<file path="src/rtl/saber_sched_pkg.sv">
// saber_sched_pkg: shared widths and state encoding for the Saber MAC scheduler
package saber_sched_pkg;
  localparam int Q_BITS = 13;
  localparam int S_BITS = 4;
  localparam int ACC_BITS = 16;
  typedef enum logic [2:0] {IDLE, LOAD_S, INIT, MAC, DRAIN, DONE} state_e;
endpackage

</file>
<file path="src/rtl/saber_secret_rotator.sv">
// saber_secret_rotator: N x 4-bit negacyclic secret buffer with serial load and lane window
//   load_i/load_data_i : shift in one coefficient, index 0 first
//   rot_i              : r[k] <= r[k-1], r[0] <= -r[N-1]
//   blk_i/neg_i        : window r[blk*NUM_MAC + l] per lane, negated when neg_i
//   win_o              : NUM_MAC packed 4-bit lane secrets
module saber_secret_rotator
  import saber_sched_pkg::*;
#(
  parameter int N = 256,
  parameter int NUM_MAC = 8,
  parameter int LOG_N = 8
) (
  input  logic                      clk,
  input  logic                      rst,
  input  logic                      load_i,
  input  logic [S_BITS-1:0]         load_data_i,
  input  logic                      rot_i,
  input  logic [LOG_N-1:0]          blk_i,
  input  logic                      neg_i,
  output logic [NUM_MAC*S_BITS-1:0] win_o
);
  logic [S_BITS-1:0] r_q [N];
  // Loading shifts toward index 0 so that after N loads r[k] holds s[k].
  always_ff @(posedge clk or posedge rst)
    if (rst) for (int k = 0; k < N; k++) r_q[k] <= '0;
    else if (load_i) begin
      r_q[N-1] <= load_data_i;
      for (int k = 0; k < N-1; k++) r_q[k] <= r_q[k+1];
    end else if (rot_i) begin
      r_q[0] <= -r_q[N-1];
      for (int k = 1; k < N; k++) r_q[k] <= r_q[k-1];
    end
  for (genvar l = 0; l < NUM_MAC; l++) begin : g_lane
    logic [S_BITS-1:0] v;
    assign v = r_q[LOG_N'(blk_i * NUM_MAC + l)];
    assign win_o[l*S_BITS +: S_BITS] = neg_i ? -v : v;
  end
endmodule

</file>
<file path="src/rtl/saber_mac_sched.sv">
// saber_mac_sched: sequencer computing c = a*s mod (x^N+1, 2^13) on a NUM_MAC-lane MAC array
//   start/busy/done          : command and status
//   s_valid/s_ready/s_data   : secret stream, index 0 first
//   a_rd_en/a_addr/a_rdata   : a-RAM port, read data one cycle after enable
//   mac_a/mac_secret/mac_acc : operands to the MAC array, mac_result back
//   out_valid/out_ready/out_data/out_last : result stream, index 0..N-1
//   SABER_SCHED_ACC_INIT_EN  : adds acc_in_valid/acc_in_ready/acc_in_data to preload lanes
module saber_mac_sched
  import saber_sched_pkg::*;
#(
  parameter int NUM_MAC = 8,
  parameter int N = 256,
  parameter int LOG_N = 8
) (
  input  logic                        clk,
  input  logic                        rst,
  input  logic                        start,
  output logic                        busy,
  output logic                        done,
  input  logic                        s_valid,
  output logic                        s_ready,
  input  logic [S_BITS-1:0]           s_data,
  output logic                        a_rd_en,
  output logic [LOG_N-1:0]            a_addr,
  input  logic [Q_BITS-1:0]           a_rdata,
  output logic [Q_BITS-1:0]           mac_a,
  output logic [NUM_MAC*S_BITS-1:0]   mac_secret,
  output logic [NUM_MAC*ACC_BITS-1:0] mac_acc,
  input  logic [NUM_MAC*ACC_BITS-1:0] mac_result,
  output logic                        out_valid,
  input  logic                        out_ready,
  output logic [Q_BITS-1:0]           out_data,
  output logic                        out_last
`ifdef SABER_SCHED_ACC_INIT_EN
  ,
  input  logic                        acc_in_valid,
  output logic                        acc_in_ready,
  input  logic [Q_BITS-1:0]           acc_in_data
`endif
);
  localparam int LW = $clog2(NUM_MAC);
  localparam logic [LOG_N:0] CNT_N = (LOG_N+1)'(N);
  localparam logic [LOG_N:0] CNT_LAST = (LOG_N+1)'(N-1);
  localparam logic [LOG_N-1:0] BLK_LAST = LOG_N'(N/NUM_MAC-1);
  localparam logic [LW-1:0] LANE_LAST = LW'(NUM_MAC-1);
  state_e state_q, state_d;
  logic [LOG_N:0] cnt_q, cnt_d;
  logic [LOG_N-1:0] blk_q, blk_d;
  logic neg_q, neg_d;
  logic [Q_BITS-1:0] acc_q [NUM_MAC];
  logic [Q_BITS-1:0] acc_d [NUM_MAC];
  logic [LW-1:0] lane;
  logic [NUM_MAC*S_BITS-1:0] win;
  logic [NUM_MAC*(ACC_BITS-Q_BITS)-1:0] unused_res;
  logic a_vld, s_fire, o_fire;
  assign lane = cnt_q[LW-1:0];
  assign s_fire = s_valid && s_ready;
  assign o_fire = out_valid && out_ready;
  // RAM data for read j arrives on MAC cycle j+1, so cycle 0 carries no operand.
  assign a_vld = state_q == MAC && cnt_q != '0;
  assign busy = state_q != IDLE;
  assign done = state_q == DONE;
  assign s_ready = state_q == LOAD_S;
  assign a_rd_en = state_q == MAC && cnt_q < CNT_N;
  assign a_addr = a_rd_en ? cnt_q[LOG_N-1:0] : '0;
  assign mac_a = a_vld ? a_rdata : '0;
  assign mac_secret = a_vld ? win : '0;
  assign out_valid = state_q == DRAIN;
  assign out_data = out_valid ? acc_q[lane] : '0;
  assign out_last = out_valid && blk_q == BLK_LAST && lane == LANE_LAST;
  for (genvar l = 0; l < NUM_MAC; l++) begin : g_acc
    assign mac_acc[l*ACC_BITS +: ACC_BITS] = {{(ACC_BITS-Q_BITS){1'b0}}, acc_q[l]};
    assign unused_res[l*(ACC_BITS-Q_BITS) +: ACC_BITS-Q_BITS] = mac_result[l*ACC_BITS+Q_BITS +: ACC_BITS-Q_BITS];
  end
`ifdef SABER_SCHED_ACC_INIT_EN
  logic acc_fire;
  assign acc_in_ready = state_q == INIT;
  assign acc_fire = acc_in_valid && acc_in_ready;
  always_comb
    for (int l = 0; l < NUM_MAC; l++)
      acc_d[l] = (acc_fire && lane == LW'(l)) ? acc_in_data : a_vld ? mac_result[l*ACC_BITS +: Q_BITS] : acc_q[l];
`else
  always_comb
    for (int l = 0; l < NUM_MAC; l++)
      acc_d[l] = state_q == INIT ? '0 : a_vld ? mac_result[l*ACC_BITS +: Q_BITS] : acc_q[l];
`endif
  saber_secret_rotator #(.N(N), .NUM_MAC(NUM_MAC), .LOG_N(LOG_N)) u_rot (
    .clk(clk), .rst(rst), .load_i(s_fire), .load_data_i(s_data), .rot_i(a_vld),
    .blk_i(blk_q), .neg_i(neg_q), .win_o(win)
  );
  always_comb begin
    state_d = state_q;
    cnt_d = cnt_q;
    blk_d = blk_q;
    neg_d = neg_q;
    case (state_q)
      IDLE: if (start) state_d = LOAD_S;
      LOAD_S: if (s_fire) begin
        cnt_d = cnt_q + 1'b1;
        if (cnt_q == CNT_LAST) begin
          state_d = INIT;
          cnt_d = '0;
          blk_d = '0;
          neg_d = 1'b0;
        end
      end
      INIT: begin
`ifdef SABER_SCHED_ACC_INIT_EN
        if (acc_fire) cnt_d = cnt_q + 1'b1;
        if (acc_fire && lane == LANE_LAST) begin
          state_d = MAC;
          cnt_d = '0;
        end
`else
        state_d = MAC;
`endif
      end
      MAC: begin
        cnt_d = cnt_q + 1'b1;
        // N rotations leave -s in the buffer; the flag restores the sign for the next block.
        if (cnt_q == CNT_N) begin
          state_d = DRAIN;
          cnt_d = '0;
          neg_d = !neg_q;
        end
      end
      DRAIN: if (o_fire) begin
        cnt_d = cnt_q + 1'b1;
        if (lane == LANE_LAST) begin
          cnt_d = '0;
          state_d = blk_q == BLK_LAST ? DONE : INIT;
          blk_d = blk_q == BLK_LAST ? blk_q : blk_q + 1'b1;
        end
      end
      DONE: state_d = IDLE;
      default: state_d = IDLE;
    endcase
  end
  always_ff @(posedge clk or posedge rst)
    if (rst) begin
      state_q <= IDLE;
      cnt_q <= '0;
      blk_q <= '0;
      neg_q <= 1'b0;
      for (int l = 0; l < NUM_MAC; l++) acc_q[l] <= '0;
    end else begin
      state_q <= state_d;
      cnt_q <= cnt_d;
      blk_q <= blk_d;
      neg_q <= neg_d;
      for (int l = 0; l < NUM_MAC; l++) acc_q[l] <= acc_d[l];
    end
endmodule
</file>
<file path="config.mk">
export PLATFORM = asap7
export DESIGN_NAME = saber_mac_sched
export DESIGN_NICKNAME = d
export VERILOG_FILES = /design/src/rtl/saber_sched_pkg.sv /design/src/rtl/saber_secret_rotator.sv /design/src/rtl/saber_mac_sched.sv
export SDC_FILE = /design/constraint.sdc
export NUM_CORES = 2
export LEC_CHECK = 0
export CORE_MARGIN = 3
export CORE_UTILIZATION = 50
export CORNER = BC
export DETAILED_ROUTE_END_ITERATION = 12
export DONT_BUFFER_PORTS = 1
export PLACE_DENSITY = 0.68
export SETUP_SLACK_MARGIN = 50.0
export SYNTH_ARGS = -nofsm -noshare
export SYNTH_HDL_FRONTEND = slang
export SYNTH_SLANG_ARGS = --single-unit
export TNS_END_PERCENT = 100
</file>
<file path="constraint.sdc">
# times in ps, capacitances in fF
create_clock -name clk -period 5400 [get_ports clk]
set_input_delay 540 -clock clk [delete_from_list [all_inputs] [get_ports clk]]
set_output_delay 540 -clock clk [all_outputs]
set_load 5 [all_outputs]
</file>
==> impl_metrics.py <==
metrics = {
    "outcome": {
        "status": "finished, violations left",
        "failed_checks": "slew limit",
    },
    "clock_tree": {
        "cts_buffers": 66,
        "cts_tree": "built",
        "cts.path.max_buffers": 3,
        "clk_pin_slew_ps": 17,
        "cts_max_level": 3,
        "cts.repair.resized": 0,
        "clkLatencyLatePin_ps": 79,
        "clockRootBuffer": "BUFx16f",
        "clock-sinks": 1149,
        "postCtsSetupBuffers": 0,
        "hold_buffers": 0,
    },
    "cells_and_area": {
        "num_antenna_cells": 0,
        "num-fill-cells": 10700,
        "mostFrequentLayoutCells": "DFFASRHQNx1, TIEHIx1, AO21x1",
        "area_delta_synth_final_pct": 4.89,
        "layout.nets": 8328,
        "drive_gt1_share_pct": 23.3,
        "fin_area_mm2": 0.00110,
        "utilization_pct": 53.1,
    },
    "synth": {
        "syn-cell-area_mm2": 0.00105,
        "synth_top_area_share_pct": 41.5,
        "ys_ff_latch": 1149,
        "avgSynthCellArea_um2": 0.137,
        "ys_warn_count": 1,
        "synth.distinct_cells": 44,
        "synth_top_area_cell": "DFFASRHQNx1",
        "synthTopCellsByArea": "DFFASRHQNx1, OA211x2, AO21x1, AO221x1, NAND2x1",
        "ys_seq_area_share_pct": 41.5,
        "synthCells": 7639,
        "synth_ff_type": "DFFASRHQNx1",
        "synth-async-reset-ratio_pct": 100,
    },
    "die": {
        "start_util_pct": 50.6,
        "pin_count": 350,
        "die-width_um": 51.8,
        "die-area_mm2": 0.00268,
        "fp.coreArea_mm2": 0.00207,
        "row_count": 168,
        "die_y_um": 51.8,
    },
    "detailed_routing": {
        "dr.first_iter.drc_count": 3520,
        "viasPerCell": 9.27,
        "wl_per_cell_um": 3.26,
        "antenna_left": 0,
        "wl_m4_um": 4500,
        "drtPass1Iterations": 5,
        "wl_m2_um": 9460,
        "dr_wl_m3_um": 13700,
        "vias": 80100,
        "drt_wl_total_um": 28200,
        "drc": 0,
    },
    "grt": {
        "grtUsageTotal_pct": 12.0,
        "grt_pass1_vias": 67000,
        "grt_pass1_wl_um": 41200,
        "overflow": 0,
        "grt_max_degree": 197,
    },
    "timing": {
        "tightest_slew_ps": 370,
        "hold_viol": 0,
        "finClkSkew_ps": 8.67,
        "min_period_ps": 1187,
        "tns_ps": 0,
        "setup_viol": 0,
        "slew_viol_final": 265,
        "max_clock_freq_mhz": 843,
        "finalCritPeriodShare_pct": 22.0,
        "slew_headroom_pct": -15.7,
        "holdWs_ps": 36.3,
        "rsz0062_at_grt": "false",
    },
    "worst_setup_path": {
        "arrival_ps": 647,
        "crit_path_max_fanout": 83,
        "critPathLaunchType": "flip-flop",
        "required_ps": 4860,
        "endpoint_kind": "primary output",
        "path_class": "reg2out",
    },
    "pwr": {
        "vdd_drop_max_v": 0.000843,
        "total_leakage_power_nw": 517,
        "pwr_density_cell_mw_per_mm2": 2170,
    },
    "place": {
        "placed_area_mm2": 0.00106,
        "dpl.hpwl_um": 17300,
        "gp_congestion": 0.592,
        "port-buffer-count": 0,
    },
    "worst_hold_path": {
        "hold_class": "reg2reg",
    },
    "run": {
        "maxCapViolCount": 0,
    },
}
-- stage by stage --
stage               setup WS [ps]  total power, W  instances
finish                       4213         0.00238       8645
floorplan                    2634         0.00195       8810
global route                 4216         0.00245       8645
detailed placement           4297         0.00204       8526
global placement             4297         0.00203       8525
CTS                          4219         0.00236       8640
-- where the power goes --
part	total, W	switching [W]	internal (W)
clock network	0.000316	0.000121	0.000195
registers	0.000767	0.000190	0.000577
logic	0.00130	0.000620	0.000680
-- sequential cells by signal, summed over array words and instances (netlist names) --
| name | cells |
|---|---|
| cnt_q | 9 |
| state_q | 3 |
| u_rot.r_q | 1024 |
| blk_q | 8 |
| mac_acc | 104 |
| neg_q | 1 |
-- routing by layer --
layer  global-route usage [%]  vias to the layer above  share of wire (%)
M5                       1.68                       16                1.9
M3                       23.8                     7136                 48
M2                       29.0                    45600                 34
M6                          0                        0              0.053
M4                       4.10                      407                 16
M7                          0                        -                  0
M1                          -                    26900                  -
-- cells in the mapped netlist, types with 46 or more instances --
cell type       n
AND2x2        649
OA211x2       907
INVx1         721
AND3x1        169
AO21x1        942
DFFASRHQNx1  1149
OR3x1         129
NAND2x1       862
OA21x2         46
AO221x1       562
BUFx2         700
OAI21x1       464
BUFx4f         46
-- critical path, cell delays in order (launching register included) --
cell and delay (ps):
DFFASRHQNx1 72, BUFx6f 36, BUFx3 59, AND2x2 81
AO32x1 56, AO21x1 19, AOI221x1 33, OA31x2 38
XNOR2x2 30, NOR2x1 22
-- path summary, 6_finish.rpt --
path                                                   end  cells past startpoint                  startpoint  slack [ps]
max in group asynchronous       u_rot.r_q[211]$_DFFE_PP0P_                      5                         rst        4476
worst min-delay path            u_rot.r_q[761]$_DFFE_PP0P_                      1  u_rot.r_q[757]$_DFFE_PP0P_          36
worst min register to register  u_rot.r_q[761]$_DFFE_PP0P_                      1  u_rot.r_q[757]$_DFFE_PP0P_          36
worst max-delay path                        mac_secret[18]                      9        blk_q[0]$_DFFE_PP0P_        4213
min in group asynchronous          mac_acc[70]$_DFFE_PP0P_                      1                         rst         476
worst max register to register  u_rot.r_q[605]$_DFFE_PP0P_                      9      state_q[2]$_DFFE_PP0P_        4693
-- final cells by class --
cell class / instances / area, um2 / area share [%]
Inverter: 722 / 31.7 / 2.88
Tie cell: 1173 / 51.3 / 4.66
Multi-Input combinational cell: 4966 / 520 / 47.3
Clock buffer: 101 / 35.3 / 3.20
Sequential cell: 1149 / 436 / 39.6
Clock inverter: 13 / 1.34 / 0.122
Timing Repair Buffer: 100 / 13.1 / 1.19
Tap cell: 421 / 12.3 / 1.12
-- kinds of logic after synthesis --
| family | synth area share (%) |
|---|---|
| xor+xnor | 0.250 |
| compound gates | 33.6 |
| buf+inv | 8.94 |
| flops | 41.5 |
| simple gates | 15.7 |
| other cells | 0.00834 |
Power figures use the tool's default switching activity.
